File: src/rtl/disp_pkg.sv
// rtl/disp_pkg.sv - shared constants, FSM state and command types for the text buffer
package disp_pkg;

    localparam int SEG_W     = 7;
    localparam int NUM_CHARS = 64;
    // Scroll window width in characters; the offset never exceeds (MAX_VIS-1)*SEG_W.
    localparam int MAX_VIS   = 9;

    localparam logic [7:0] KEY_BS  = 8'h08;
    localparam logic [7:0] KEY_ESC = 8'h1B;

    localparam logic [SEG_W-1:0] SEG_DASH  = 7'h40;
    localparam logic [SEG_W-1:0] SEG_BLANK = 7'h00;

    typedef enum logic [1:0] {
        IDLE  = 2'd0,
        LOAD  = 2'd1,
        APPLY = 2'd2
    } state_t;

    typedef enum logic [1:0] {
        CMD_NONE  = 2'd0,
        CMD_PRINT = 2'd1,
        CMD_BS    = 2'd2,
        CMD_ESC   = 2'd3
    } cmd_t;

    function automatic cmd_t classify(input logic [7:0] code);
        if (code >= 8'h20 && code <= 8'h7E) begin
            return CMD_PRINT;
        end else if (code == KEY_BS) begin
            return CMD_BS;
        end else if (code == KEY_ESC) begin
            return CMD_ESC;
        end
        return CMD_NONE;
    endfunction

endpackage

File: src/rtl/seg_encode.sv
// rtl/seg_encode.sv - combinational ASCII to seven-segment bitmap encoder
//
// Ports:
//   ascii  in  8  ASCII code
//   bitmap out 7  segment bitmap, bit0 = seg a ... bit6 = seg g, active high
module seg_encode
    import disp_pkg::*;
(
    input  logic [7:0]       ascii,
    output logic [SEG_W-1:0] bitmap
);

    always_comb begin
        // Anything without a glyph renders as a dash.
        bitmap = SEG_DASH;
        case (ascii)
            8'h20: bitmap = SEG_BLANK;
            8'h30: bitmap = 7'h3F;
            8'h31: bitmap = 7'h06;
            8'h32: bitmap = 7'h5B;
            8'h33: bitmap = 7'h4F;
            8'h34: bitmap = 7'h66;
            8'h35: bitmap = 7'h6D;
            8'h36: bitmap = 7'h7D;
            8'h37: bitmap = 7'h07;
            8'h38: bitmap = 7'h7F;
            8'h39: bitmap = 7'h6F;
            8'h41, 8'h61: bitmap = 7'h77;
            8'h42, 8'h62: bitmap = 7'h7C;
            8'h43, 8'h63: bitmap = 7'h39;
            8'h44, 8'h64: bitmap = 7'h5E;
            8'h45, 8'h65: bitmap = 7'h79;
            8'h46, 8'h66: bitmap = 7'h71;
            default: bitmap = SEG_DASH;
        endcase
    end

endmodule

File: src/rtl/disp_text_buffer.sv
// rtl/disp_text_buffer.sv - key-code text buffer with segment bitmaps and scroll offset
//
// Ports:
//   clk        in   1    system clock, rising edge
//   rst        in   1    asynchronous active-high reset
//   key_valid  in   1    key_code valid
//   key_ready  out  1    block can accept a code (high only in IDLE)
//   key_code   in   8    ASCII code
//   num        out  7*NUM_CHARS  packed bitmaps, newest char at [6:0]
//   offset     out  6    bit offset into num, multiple of 7, 0..56
//   count      out  7    number of valid characters
//   full       out  1    count == NUM_CHARS
module disp_text_buffer #(
    parameter int CLK_HZ    = 50_000_000,
    parameter int SCROLL_HZ = 2,
    parameter int NUM_CHARS = 64
) (
    input  logic                   clk,
    input  logic                   rst,
    input  logic                   key_valid,
    output logic                   key_ready,
    input  logic [7:0]             key_code,
    output logic [7*NUM_CHARS-1:0] num,
    output logic [5:0]             offset,
    output logic [6:0]             count,
    output logic                   full
);
    import disp_pkg::*;

    localparam int NUM_W = SEG_W * NUM_CHARS;
    localparam int DIV   = CLK_HZ / SCROLL_HZ;
    localparam int DIV_W = (DIV > 1) ? $clog2(DIV) : 1;

    state_t             state_q, state_d;
    logic [7:0]         code_q;
    logic [SEG_W-1:0]   bmp_q;
    logic [SEG_W-1:0]   bmp_enc;
    cmd_t               cmd_q;
    logic [NUM_W-1:0]   num_q, num_d;
    logic [6:0]         count_q, count_d;
    logic               full_q;
    logic [DIV_W-1:0]   div_q;
    logic               tick;
    logic [3:0]         pos_q, pos_d;
    logic [3:0]         vis;
    logic [5:0]         offset_q;
    logic               count_chg;

    seg_encode u_seg_encode (
        .ascii  (code_q),
        .bitmap (bmp_enc)
    );

    // FSM next-state and handshake output
    always_comb begin
        state_d   = state_q;
        key_ready = 1'b0;
        case (state_q)
            IDLE: begin
                key_ready = 1'b1;
                if (key_valid) begin
                    state_d = LOAD;
                end
            end
            LOAD:    state_d = APPLY;
            APPLY:   state_d = IDLE;
            default: state_d = IDLE;
        endcase
    end

    // Buffer update, only meaningful in APPLY
    always_comb begin
        num_d   = num_q;
        count_d = count_q;
        if (state_q == APPLY) begin
            case (cmd_q)
                CMD_PRINT: begin
                    // When full the oldest character is shifted out of the top.
                    num_d = {num_q[NUM_W-SEG_W-1:0], bmp_q};
                    if (count_q < 7'(NUM_CHARS)) begin
                        count_d = count_q + 7'd1;
                    end
                end
                CMD_BS: begin
                    if (count_q != 7'd0) begin
                        num_d   = {{SEG_W{1'b0}}, num_q[NUM_W-1:SEG_W]};
                        count_d = count_q - 7'd1;
                    end
                end
                CMD_ESC: begin
                    num_d   = '0;
                    count_d = 7'd0;
                end
                default: begin
                end
            endcase
        end
    end

    assign count_chg = (count_d != count_q);
    assign tick      = (div_q == DIV_W'(DIV - 1));
    assign vis       = (count_q > 7'(MAX_VIS)) ? 4'(MAX_VIS) : count_q[3:0];

    // Scroll position; a count change wins over a tick in the same cycle.
    always_comb begin
        pos_d = pos_q;
        if (count_chg) begin
            pos_d = 4'd0;
        end else if (count_q <= 7'd1) begin
            pos_d = 4'd0;
        end else if (tick) begin
            pos_d = (pos_q >= vis - 4'd1) ? 4'd0 : pos_q + 4'd1;
        end
    end

    always_ff @(posedge clk or posedge rst) begin
        if (rst) begin
            state_q  <= IDLE;
            code_q   <= 8'h00;
            bmp_q    <= SEG_BLANK;
            cmd_q    <= CMD_NONE;
            num_q    <= '0;
            count_q  <= 7'd0;
            full_q   <= 1'b0;
            div_q    <= '0;
            pos_q    <= 4'd0;
            offset_q <= 6'd0;
        end else begin
            state_q <= state_d;
            if (state_q == IDLE && key_valid) begin
                code_q <= key_code;
            end
            if (state_q == LOAD) begin
                bmp_q <= bmp_enc;
                cmd_q <= classify(code_q);
            end
            num_q    <= num_d;
            count_q  <= count_d;
            full_q   <= (count_d == 7'(NUM_CHARS));
            div_q    <= tick ? '0 : div_q + DIV_W'(1);
            pos_q    <= pos_d;
            offset_q <= 6'(pos_d) * 6'd7;
        end
    end

    assign num    = num_q;
    assign count  = count_q;
    assign full   = full_q;
    assign offset = offset_q;

endmodule

File: config.mk
export PLATFORM = asap7
export DESIGN_NAME = disp_text_buffer
export DESIGN_NICKNAME = d
export VERILOG_FILES = /design/src/rtl/disp_pkg.sv /design/src/rtl/seg_encode.sv /design/src/rtl/disp_text_buffer.sv
export SDC_FILE = /design/constraint.sdc
export NUM_CORES = 2
export LEC_CHECK = 0
export BUFFER_PORTS_ARGS = -buffer_cell BUFx2_ASAP7_75t_R
export CAP_MARGIN = 25
export CORE_UTILIZATION = 45
export CORNER = TC
export DETAILED_ROUTE_END_ITERATION = 6
export PLACE_DENSITY = 0.74
export SLEW_MARGIN = 20
export SYNTH_ARGS = -nofsm -noshare
export SYNTH_HDL_FRONTEND = slang
export SYNTH_SLANG_ARGS = --single-unit
File: constraint.sdc
# times in ps, capacitances in fF
create_clock -name clk -period 1390 [get_ports clk]
set_input_delay 69.5 -clock clk [delete_from_list [all_inputs] [get_ports clk]]
set_output_delay 69.5 -clock clk [all_outputs]
set_load 1 [all_outputs]
File: asap7_excerpts/config.mk
# Some lines of asap7/config.mk
# A value set with ?= is a default, which the design's own settings replace.
export DONT_USE_CELLS          = *x1p*_ASAP7* *xp*_ASAP7*
export DONT_USE_CELLS          += SDF* ICG*
export MIN_ROUTING_LAYER       ?= M2
export MIN_CLK_ROUTING_LAYER   ?= M4
export MAX_ROUTING_LAYER       ?= M7
File: asap7_excerpts/tech.lef
# Some lines of asap7/lef/asap7_tech_1x_201209.lef
LAYER M2
  TYPE ROUTING ;
  DIRECTION HORIZONTAL ;
  WIDTH 0.018 ;
  PITCH 0.045 0.036 ;
END M2
LAYER M3
  TYPE ROUTING ;
  DIRECTION VERTICAL ;
  PITCH 0.036 ;
  WIDTH 0.018 ;
END M3
LAYER M4
  TYPE ROUTING ;
  DIRECTION HORIZONTAL ;
  PITCH 0.048 ;
  WIDTH 0.024 ;
END M4
LAYER M5
  TYPE ROUTING ;
  DIRECTION VERTICAL ;
  PITCH 0.048 ;
  WIDTH 0.024 ;
END M5
LAYER M6
  TYPE ROUTING ;
  DIRECTION HORIZONTAL ;
  PITCH 0.064 ;
  WIDTH 0.032 ;
END M6
LAYER M7
  TYPE ROUTING ;
  DIRECTION VERTICAL ;
  PITCH 0.064 ;
  WIDTH 0.032 ;
  TYPE ROUTING ;
  DIRECTION VERTICAL ;
END M7
# Some lines of asap7/lef/asap7sc7p5t_28_R_1x_220121a.lef
SITE asap7sc7p5t
  CLASS CORE ;
  SIZE 0.054 BY 0.270 ;
END asap7sc7p5t
File: asap7_excerpts/setRC.tcl
# Some lines of asap7/setRC.tcl
# Resistance in kohm and capacitance in fF, per um of wire. Final timing uses extracted values instead.
set_layer_rc -layer M2 -resistance 4.62311E-02 -capacitance 1.84542E-01
set_layer_rc -layer M3 -resistance 3.63251E-02 -capacitance 1.53955E-01
set_layer_rc -layer M4 -resistance 2.03083E-02 -capacitance 1.89434E-01
set_layer_rc -layer M5 -resistance 1.93005E-02 -capacitance 1.71593E-01
set_layer_rc -layer M6 -resistance 1.18619E-02 -capacitance 1.76146E-01
set_layer_rc -layer M7 -resistance 1.25311E-02 -capacitance 1.47030E-01
set_wire_rc -signal -resistance 3.23151E-02 -capacitance 1.73323E-01
set_wire_rc -clock -resistance 5.13971E-02 -capacitance 1.44549E-01
File: asap7_excerpts/cells.lib
/* Parts of the Liberty data used for synthesis and timing (excerpt, values as in the source).
   Cells: for some kinds of gate, the type with the most instances after synthesis. Some cells of
   the worst setup path after layout are included. Delay tables are given for some arcs of that
   path, cut to the rows and columns near its slews and loads. Where several tables fit an arc's
   edges, the slowest sets its delay; tables that set no delay on this path are left out. The other
   tables are samples, cut to their first index points. All files have the units and conditions of
   the first. Other cells, attributes and tables are omitted. */
/* asap7/lib/NLDM/asap7sc7p5t_AO_RVT_TT_nldm_211120.lib.gz */
library (asap7sc7p5t_AO_RVT_TT_nldm_211120) {
  delay_model : table_lookup;
  capacitive_load_unit (1,ff);
  leakage_power_unit : "1pW";
  time_unit : "1ps";
  voltage_unit : "1V";
  input_threshold_pct_fall : 50;
  input_threshold_pct_rise : 50;
  nom_temperature : 25;
  nom_voltage : 0.7;
  output_threshold_pct_fall : 50;
  output_threshold_pct_rise : 50;
  slew_lower_threshold_pct_fall : 10;
  slew_lower_threshold_pct_rise : 10;
  slew_upper_threshold_pct_fall : 90;
  slew_upper_threshold_pct_rise : 90;
  operating_conditions (PVT_0P7V_25C) {
    process : 1;
    temperature : 25;
    voltage : 0.7;
  }
  lu_table_template (delay_template_7x7_x1) {
    variable_1 : input_net_transition;
    variable_2 : total_output_net_capacitance;
  }
  cell (AO21x2_ASAP7_75t_R) {
    area : 0.10206;
    pin (Y) {
      direction : output;
      function : "(A1 * A2) + (B)";
      timing () {
        related_pin : "A2";
        timing_sense : positive_unate;
        timing_type : combinational;
        cell_rise (delay_template_7x7_x1) {
          index_1 ("20, 40, 80");
          index_2 ("11.52, 23.04, 46.08");
          values ( \
            "46.6933, 69.65, 115.296", \
            "52.0807, 75.034, 120.829", \
            "59.4096, 82.4979, 128.209" \
          );
        }
      }
    }
    pin (A1) {
      direction : input;
      capacitance : 0.556339;
    }
    pin (A2) {
      direction : input;
      capacitance : 0.5718;
    }
    pin (B) {
      direction : input;
      capacitance : 0.572446;
    }
  }
  cell (AO221x1_ASAP7_75t_R) {
    area : 0.1458;
    leakage_power () {
      value : 116.07;
    }
    pin (Y) {
      direction : output;
      function : "(A1 * A2) + (B1 * B2) + (C)";
    }
    pin (A1) {
      direction : input;
      capacitance : 0.47191;
    }
    pin (A2) {
      direction : input;
      capacitance : 0.437606;
    }
    pin (B1) {
      direction : input;
      capacitance : 0.517836;
    }
    pin (B2) {
      direction : input;
      capacitance : 0.484954;
    }
    pin (C) {
      direction : input;
      capacitance : 0.481658;
    }
  }
}
/* asap7/lib/NLDM/asap7sc7p5t_INVBUF_RVT_TT_nldm_220122.lib.gz */
library (asap7sc7p5t_INVBUF_RVT_TT_nldm_211120) {
  lu_table_template (delay_template_7x7_x1) {
    variable_1 : input_net_transition;
    variable_2 : total_output_net_capacitance;
  }
  cell (BUFx24_ASAP7_75t_R) {
    area : 0.4374;
    pin (Y) {
      direction : output;
      function : "A";
      timing () {
        related_pin : "A";
        timing_sense : positive_unate;
        timing_type : combinational;
        cell_rise (delay_template_7x7_x1) {
          index_1 ("80, 160, 320");
          index_2 ("46.08, 92.16, 184.32");
          values ( \
            "52.5725, 62.8404, 82.0811", \
            "66.0788, 76.4984, 95.9579", \
            "83.6965, 94.4461, 113.895" \
          );
        }
      }
    }
    pin (A) {
      direction : input;
      capacitance : 2.35026;
    }
  }
  cell (BUFx2_ASAP7_75t_R) {
    area : 0.0729;
    leakage_power () {
      value : 136.426;
    }
    pin (Y) {
      direction : output;
      function : "A";
    }
    pin (A) {
      direction : input;
      capacitance : 0.534279;
    }
  }
  cell (INVx1_ASAP7_75t_R) {
    area : 0.04374;
    leakage_power () {
      value : 51.1588;
    }
    pin (Y) {
      direction : output;
      function : "!A";
    }
    pin (A) {
      direction : input;
      capacitance : 0.619928;
    }
  }
}
/* asap7/lib/NLDM/asap7sc7p5t_OA_RVT_TT_nldm_211120.lib.gz */
library (asap7sc7p5t_OA_RVT_TT_nldm_211120) {
  lu_table_template (delay_template_7x7_x1) {
    variable_1 : input_net_transition;
    variable_2 : total_output_net_capacitance;
  }
  cell (OA21x2_ASAP7_75t_R) {
    area : 0.10206;
    leakage_power () {
      value : 177.822;
    }
    pin (Y) {
      direction : output;
      function : "(A1 * B) + (A2 * B)";
      timing () {
        related_pin : "B";
        timing_sense : positive_unate;
        timing_type : combinational;
        when : "(A1 * !A2)";
        cell_rise (delay_template_7x7_x1) {
          index_1 ("5, 10, 20");
          index_2 ("1.44, 2.88, 5.76");
          values ( \
            "21.7928, 25.4705, 31.8497", \
            "22.9436, 26.6196, 33.0126", \
            "25.2324, 28.9025, 35.2839" \
          );
        }
      }
    }
    pin (A1) {
      direction : input;
      capacitance : 0.554684;
    }
    pin (A2) {
      direction : input;
      capacitance : 0.584891;
    }
    pin (B) {
      direction : input;
      capacitance : 0.572654;
    }
  }
}
/* asap7/lib/NLDM/asap7sc7p5t_SEQ_RVT_TT_nldm_220123.lib */
library (asap7sc7p5t_SEQ_RVT_TT_nldm_220123) {
  lu_table_template (delay_template_7x7) {
    variable_1 : input_net_transition;
    variable_2 : total_output_net_capacitance;
  }
  power_lut_template (passive_power_template_7x1) {
    variable_1 : input_transition_time;
  }
  cell (DFFASRHQNx1_ASAP7_75t_R) {
    area : 0.37908;
    leakage_power () {
      value : 288.555;
    }
    pin (QN) {
      direction : output;
      function : "IQN";
      timing () {
        related_pin : "CLK";
        timing_sense : non_unate;
        timing_type : rising_edge;
        cell_rise (delay_template_7x7) {
          index_1 ("5, 10, 20");
          index_2 ("5.76, 11.52, 23.04");
          values ( \
            "79.1087, 103.387, 149.391", \
            "80.8384, 105.117, 151.12", \
            "84.197, 108.496, 154.343" \
          );
        }
      }
    }
    pin (CLK) {
      direction : input;
      capacitance : 0.462899;
      internal_power () {
        when : "(!D * !RESETN * !SETN * !QN)";
        rise_power (passive_power_template_7x1) {
          index_1 ("5, 10");
          values ( \
            "0.267014, 0.264108" \
          );
        }
      }
    }
    pin (D) {
      direction : input;
      capacitance : 0.561679;
    }
    pin (RESETN) {
      direction : input;
      capacitance : 0.73979;
    }
    pin (SETN) {
      direction : input;
      capacitance : 1.07945;
    }
    ff (IQN,IQNN) {
      clear : "!SETN";
      clocked_on : "CLK";
      next_state : "!D";
      preset : "!RESETN";
    }
  }
}
# Yosys cells after proc, flatten, opt, wreduce, memory -nomap -nowiden
# Cells that the tools add are included.
[word_totals] elab_cells=93 register_bits=510
[classes] n_eq_ne=35 mux=24 add_sub_neg=5 reduce_logical=12 order_cmp=6 multipliers=1
[op_table] op="$pmux 448 s3" n=1
[op_table] op="$mux 448" n=1
[op_table] op="$pmux 7 s17" n=1
[op_table] op="$eq 8x7->1 const B" n=12
[op_table] op="$eq 8x6->1 const B" n=11
[op_table] op="$add 25x1->25 const B" n=1
[op_table] op="$eq 25x25->1 const B" n=1
[op_table] op="$mux 25" n=1
[op_table] op="$mux 7" n=3
[op_table] op="$pmux 7 s3" n=1
[op_table] op="$mux 4" n=5
[op_table] op="$reduce_or 2->1" n=6
[op_table] op="$mux 2" n=5
[op_table] op="$eq 8x4->1 const B" n=1
[op_table] op="$eq 8x5->1 const B" n=1
[op_table] op="$ge 8x6->1 const B" n=1
[op_table] op="$le 8x7->1 const B" n=1
[op_table] op="$add 7x1->7 const B" n=1
[op_table] op="$eq 7x7->1 const B" n=1
[op_table] op="$gt 7x4->1 const B" n=1
[op_table] op="$le 7x1->1 const B" n=1
[op_table] op="$lt 7x7->1 const B" n=1
[op_table] op="$ne 7x7->1" n=1
[op_table] op="$reduce_bool 7->1" n=1
[op_table] op="other kinds (14)" n=23

# Longest topological paths before layout
[logic_depth] depth_word=9 mapped_depth=10 ltp_nobuf=8

# By module
# Synthesis repeated with hierarchy kept, for this count alone.
[hier_totals] hier_cells=2418 area_unflattened_um2=373.029
[modules_own_cells] module="disp_text_buffer" instances=1 seq_area_each_um2=192.952 cells_each=2356 area_each_um2=367.110
[modules_own_cells] module="seg_encode" instances=1 seq_area_each_um2=0.000 cells_each=62 area_each_um2=5.919

# Worst setup path before layout
# No wires, ideal clock.
[synth_path] kind="flip-flop to flip-flop" from="reg div_q[0]" to="reg div_q[24]" path_stages_with_launch=10 n_path_buf=1 synth_period_minus_slack_ps=452.8 t_arrival_ps=429.0 slack_ps=937.2 path_cell_list="DFFASRHQNx1 OR5x1 OR5x1 BUFx2 OR5x1 OR5x1 OR2x2 OR3x1 XNOR2x1 NOR2x1"
[synth_via] elab_chain_cells=2
[synth_rtl] item="start: declaration" line_no="disp_text_buffer.sv:42" text="logic [DIV_W-1:0] div_q;"
[synth_rtl] item="start signal: assignment" line_no="disp_text_buffer.sv:140" text="div_q <= tick ? '0 : div_q + DIV_W'(1);"
[synth_rtl] item="$add 25x1->25 or $eq 25x25->1 (tied branches)" line_no="disp_text_buffer.sv:140, disp_text_buffer.sv:101"
[synth_rtl] item="$mux 25 *" line_no="disp_text_buffer.sv:140"
# Every way passes the cells marked *; elsewhere a longest branch is shown, timed or not.
# A chain may end at the register's enable or synchronous reset.

# Worst setup path after layout
[layout_path] from="reg count_q[1], in the netlist count[1]" to="reg num_q[215], in the netlist num[215]"
[layout_via] elab_chain_cells=3
[layout_rtl] item="start: declaration" line_no="disp_text_buffer.sv:40" text="logic [6:0] count_q, count_d;"
[layout_rtl] item="start signal: assignment" line_no="disp_text_buffer.sv:138" text="count_q <= count_d;"
[layout_rtl] item="$reduce_bool 7->1" line_no="disp_text_buffer.sv:85" text="if (count_q != 7'd0) begin"
[layout_rtl] item="$ne 2x2->1 (no line)"
[layout_rtl] item="$reduce_and 3->1 (no line)"
[layout_rtl] item="end signal: assignment" line_no="disp_text_buffer.sv:137" text="num_q <= num_d;"
[layout_rtl] item="end: declaration" line_no="disp_text_buffer.sv:39" text="logic [NUM_W-1:0] num_q, num_d;"
# Every way passes these cells.

# The excerpt's cells in the synthesized netlist
[synth_cell_usage] cell="DFFASRHQNx1" n=509 total_area_um2=192.952
[synth_cell_usage] cell="INVx1" n=497 total_area_um2=21.739
[synth_cell_usage] cell="OA21x2" n=464 total_area_um2=47.356
[synth_cell_usage] cell="AO221x1" n=445 total_area_um2=64.881
[synth_cell_usage] cell="BUFx2" n=224 total_area_um2=16.330
[synth_cell_usage] cell="types not in the excerpt (31)" n=287 total_area_um2=30.633
[synth_cell_usage] cell="total" n=2426 total_area_um2=373.890

# Cell delays on the worst setup path of the routed design
# Extracted parasitics: loads include the wires, and delays are computed at the effective capacitance, not at the whole load.
[layout_path_start] kind="flip-flop to flip-flop" launch_clock_arrival_ps=101.1
[layout_arcs] cell="DFFASRHQNx1" arc="CLK->QN" edges="rise->rise" input_wire_delay_ps=0.0 input_slew_ps=18.1 fanout=15 output_load_fF=12.83 cell_delay_ps=111.8 out_arrival_ps=212.9
[layout_arcs] cell="AND4x1" arc="B->Y" edges="rise->rise" input_wire_delay_ps=2.7 input_slew_ps=127.4 fanout=5 output_load_fF=3.84 cell_delay_ps=63.2 out_arrival_ps=278.8
[layout_arcs] cell="AO21x1" arc="A2->Y" edges="rise->rise" input_wire_delay_ps=0.1 input_slew_ps=43.8 fanout=2 output_load_fF=1.74 cell_delay_ps=30.4 out_arrival_ps=309.3
[layout_arcs] cell="AO21x2" arc="A2->Y" edges="rise->rise" input_wire_delay_ps=0.1 input_slew_ps=20.6 fanout=21 output_load_fF=16.61 cell_delay_ps=52.9 out_arrival_ps=362.3
[layout_arcs] cell="BUFx6f" arc="A->Y" edges="rise->rise" input_wire_delay_ps=3.4 input_slew_ps=86.2 fanout=67 output_load_fF=47.33 cell_delay_ps=49.3 out_arrival_ps=415.0
[layout_arcs] cell="BUFx24" arc="A->Y" edges="rise->rise" input_wire_delay_ps=28.1 input_slew_ps=117.8 fanout=84 output_load_fF=55.60 cell_delay_ps=53.0 out_arrival_ps=496.1
[layout_arcs] cell="BUFx6f" arc="A->Y" edges="rise->rise" input_wire_delay_ps=33.9 input_slew_ps=112.2 fanout=131 output_load_fF=86.45 cell_delay_ps=56.0 out_arrival_ps=586.0
[layout_arcs] cell="AO221x1" arc="C->Y" edges="rise->rise" input_wire_delay_ps=81.9 input_slew_ps=279.3 fanout=1 output_load_fF=0.67 cell_delay_ps=56.4 out_arrival_ps=724.3
[layout_arcs] cell="OA21x2" arc="B->Y" edges="rise->rise" input_wire_delay_ps=0.1 input_slew_ps=17.0 fanout=1 output_load_fF=0.74 cell_delay_ps=22.8 out_arrival_ps=747.1
[layout_path_end] t_arrival_ps=747.2 required_ps=1466.5 slack_ps=719.4

==> summary.txt <==
Status: complete, no violations
Synthesized flop and latch total: 509
TritonCTS buffer count: 28
DR DRC count: 0
Worst Tran Pin Value: 279 ps
Pleak: 0.301 µW
Synth top area cells: DFFASRHQNx1 (52%), AO221x1 (17%), OA21x2 (13%), INVx1 (5.8%), BUFx2 (4.4%)
Final worst-path cycle share: 48.2%
Drt pass-1 iters: 5
Area of the multi-input gates: 143 µm²
Yosys top cell area share: 51.6%
CP startpoint kind: flip-flop
RD Place Congestion: 0.586
YS warnings: 1
Register area share after synthesis: 51.6%
Worst setup path startpoint: count[1]
Antenna viol nets, final: 0
Worst-Skew Late Latency: 107 ps
RSZ-0062 raised after global routing: false
FF-to-FF End: num[215]
CP endpoint: num[215]
Vias: 29700
Initial drt markers: 1857
Syn Area/Cell: 0.154 µm²
Critical path buffers and inverters: 3
Routed len/inst: 2.72 µm
Worst clock skew: 14.5 ps
Die Area: 950 µm²
Reg clk slew, reported paths: 18 ps
Min cycle time layout: 671 ps
IO Port Bufs: 473
Pwr/cell area: 4570 nW/µm²
Most used cell, CP: BUFx6f
Syn Std Cell Area: 374 µm²
Clk Tree Root Cell: BUFx8
Vias in the first global route: 24400
Filler cells: 4085
Cell chain of the critical path: AND4x1, AO21x1, AO21x2, BUFx6f, BUFx24, BUFx6f, AO221x1, OA21x2
Slowest CP cell: DFFASRHQNx1
I/O pin cnt: 474
Final wirelength: 9660 µm
Grt ovf: 0
Slew Viols, Final: 0
Maxcap violations: 0
Worst Hold Class: in2async
Post-synthesis instance total: 2426
R2R cell count: 8
CP Max Fanout: 131
Fmax: 1490 MHz
Core area: 824 µm²
Layout area overhead: 18.4%
Share of cells above drive strength 1: 33.8%
CTS tree: done
H-tree depth: 1
WS Path Type: reg2reg
Peak supply drop: 1.38 mV
Final setup viols: 0
Die X: 30.8 µm
Post-Place Cells: 3469
Yosys cell types: 36
First-pass GRT wire length: 14400 µm
Largest area contributor in the netlist: DFFASRHQNx1
Final Hold Vio Count: 0
Initial core utilization: 45.4%
Slowest stage delay, CP: 112 ps
R2r setup slk: 719 ps
Fin cells: 3550
CP Data Arrival Time: 747 ps
Worst Path Required: 1467 ps
Clk sinks: 509
CP delay by family, top: compound AO/OA/AOI/OAI gates
Largest net degree at the start of global routing: 269
HPWL after DPL: 6370 µm
Die Ht: 30.8 µm
Setup crit end kind: flip-flop
Total Routing Usage GR: 11.6%
Slew Limit Headroom: 12.7%
Final nets: 3274
N_diodes: 0
Sequential Area: 193 µm²
Reg2reg start: count[1]
Post-DR vias/cell: 8.36
Post-route setup TNS: 0 ps
Row count: 106
CTS max path bufs: 3
Critical Path Stages: 8
## routing by layer
layer | GRT usage (%) | vias up | routed length (µm)
M7 | 0 | - | 0
M6 | 0 | 0 | 0
M5 | 2.24 | 2 | 330
M4 | 3.50 | 366 | 1840
M3 | 22.6 | 3516 | 4580
M2 | 28.9 | 15900 | 2910
M1 | - | 9833 | -
## power breakdown
part	internal (µW)	switching, µW	total [µW]
registers	725	66.0	791
clock network	174	154	328
logic	416	490	906
total	1310	709	2020
## cell families after synthesis
logic type	Yosys count	share of synthesized area, %
other cells	1	0.0117
xor+xnor	19	0.819
flops	509	51.6
compound gates	1003	33.0
simple gates	173	4.39
buf+inv	721	10.2
## worst min path at each step
stage	start	to	slack [ps]	depth (start not counted)
after floorplan	bmp_q[5]	bmp_q[5]	55	1
after global placement	div_q[0]	div_q[0]	58	0
after detailed placement	div_q[0]	div_q[0]	58	0
after CTS	rst	num[137]	0.2	3
after global routing	rst	num[137]	1	4
final	rst	num[137]	6	4
## area by class of cell
cell class	instances	share of cell area, %
multi-input cells	1195	32.3
tie cells	509	5.03
flip-flops and latches	509	43.6
clock buffers	45	2.59
well taps	266	1.75
clock inverters	6	0.119
inverters	497	4.93
repair buffers	523	9.73
## cells in the final DEF (no fill, tap or decap), drive strengths merged, types with 16 or more instances in the layout
cell and count:
OA21 464, BUF 568, AND2 16, AO21 36, INV 503, NOR2 18
DFFASRHQN 509, TIEHI 509, AND3 32, OR3 23, AO221 445, NAND2 25
## tightest hold or removal path, cell delays in order
cell and delay [ps]:
BUFx2 15, BUFx2 17, BUFx2 23, INVx8 20
## Yosys cell counts (all sizes together)
| library cell | count |
|---|---|
| AND2 | 16 |
| AND3 | 32 |
| AND4 | 8 |
| AND5 | 7 |
| AO21 | 36 |
| AO211 | 1 |
| AO221 | 445 |
| AO222 | 1 |
| AO31 | 3 |
| AO32 | 6 |
| AO33 | 1 |
| AOI21 | 7 |
| AOI211 | 4 |
| AOI22 | 2 |
| BUF | 224 |
| DFFASRHQN | 509 |
| INV | 497 |
| NAND2 | 25 |
| NAND3 | 3 |
| NOR2 | 18 |
| NOR3 | 4 |
| OA21 | 464 |
| OA211 | 11 |
| OA22 | 1 |
| OA31 | 2 |
| OA33 | 2 |
| OAI21 | 15 |
| OAI22 | 2 |
| OR2 | 15 |
| OR3 | 23 |
| OR4 | 13 |
| OR5 | 9 |
| TIEHI | 1 |
| XNOR2 | 10 |
| XOR2 | 9 |
## metrics by stage
step           area [µm²]  total power (µW)  util [%]  setup slack, ps  hold WS, ps
4_1_cts               438              2020      53.2              807        0.179
3_5_place_dp          425              1700      51.5              811         57.8
5_1_grt               443              2090      53.7              746         1.39
6_report              443              2020      53.7              719         6.34
2_1_floorplan         396              1370         -              617         55.2
3_3_place_gp          424              1690      51.5              798         58.0
## state kept, by name (all words and copies together) (netlist names)
signal	cells
state_q	2
full	1
offset	6
pos_q	3
count	7
cmd_q	2
num	448
div_q	25
bmp_q	7
code_q	8
## what timing repair did
action / CTS / global route
resized for setup: 0 / 0
hold buffers: 17 / 1
setup buffers: 0 / 0
hold endpoints to repair: 47 / 7
No activity file was read; power rests on OpenSTA's default activity.
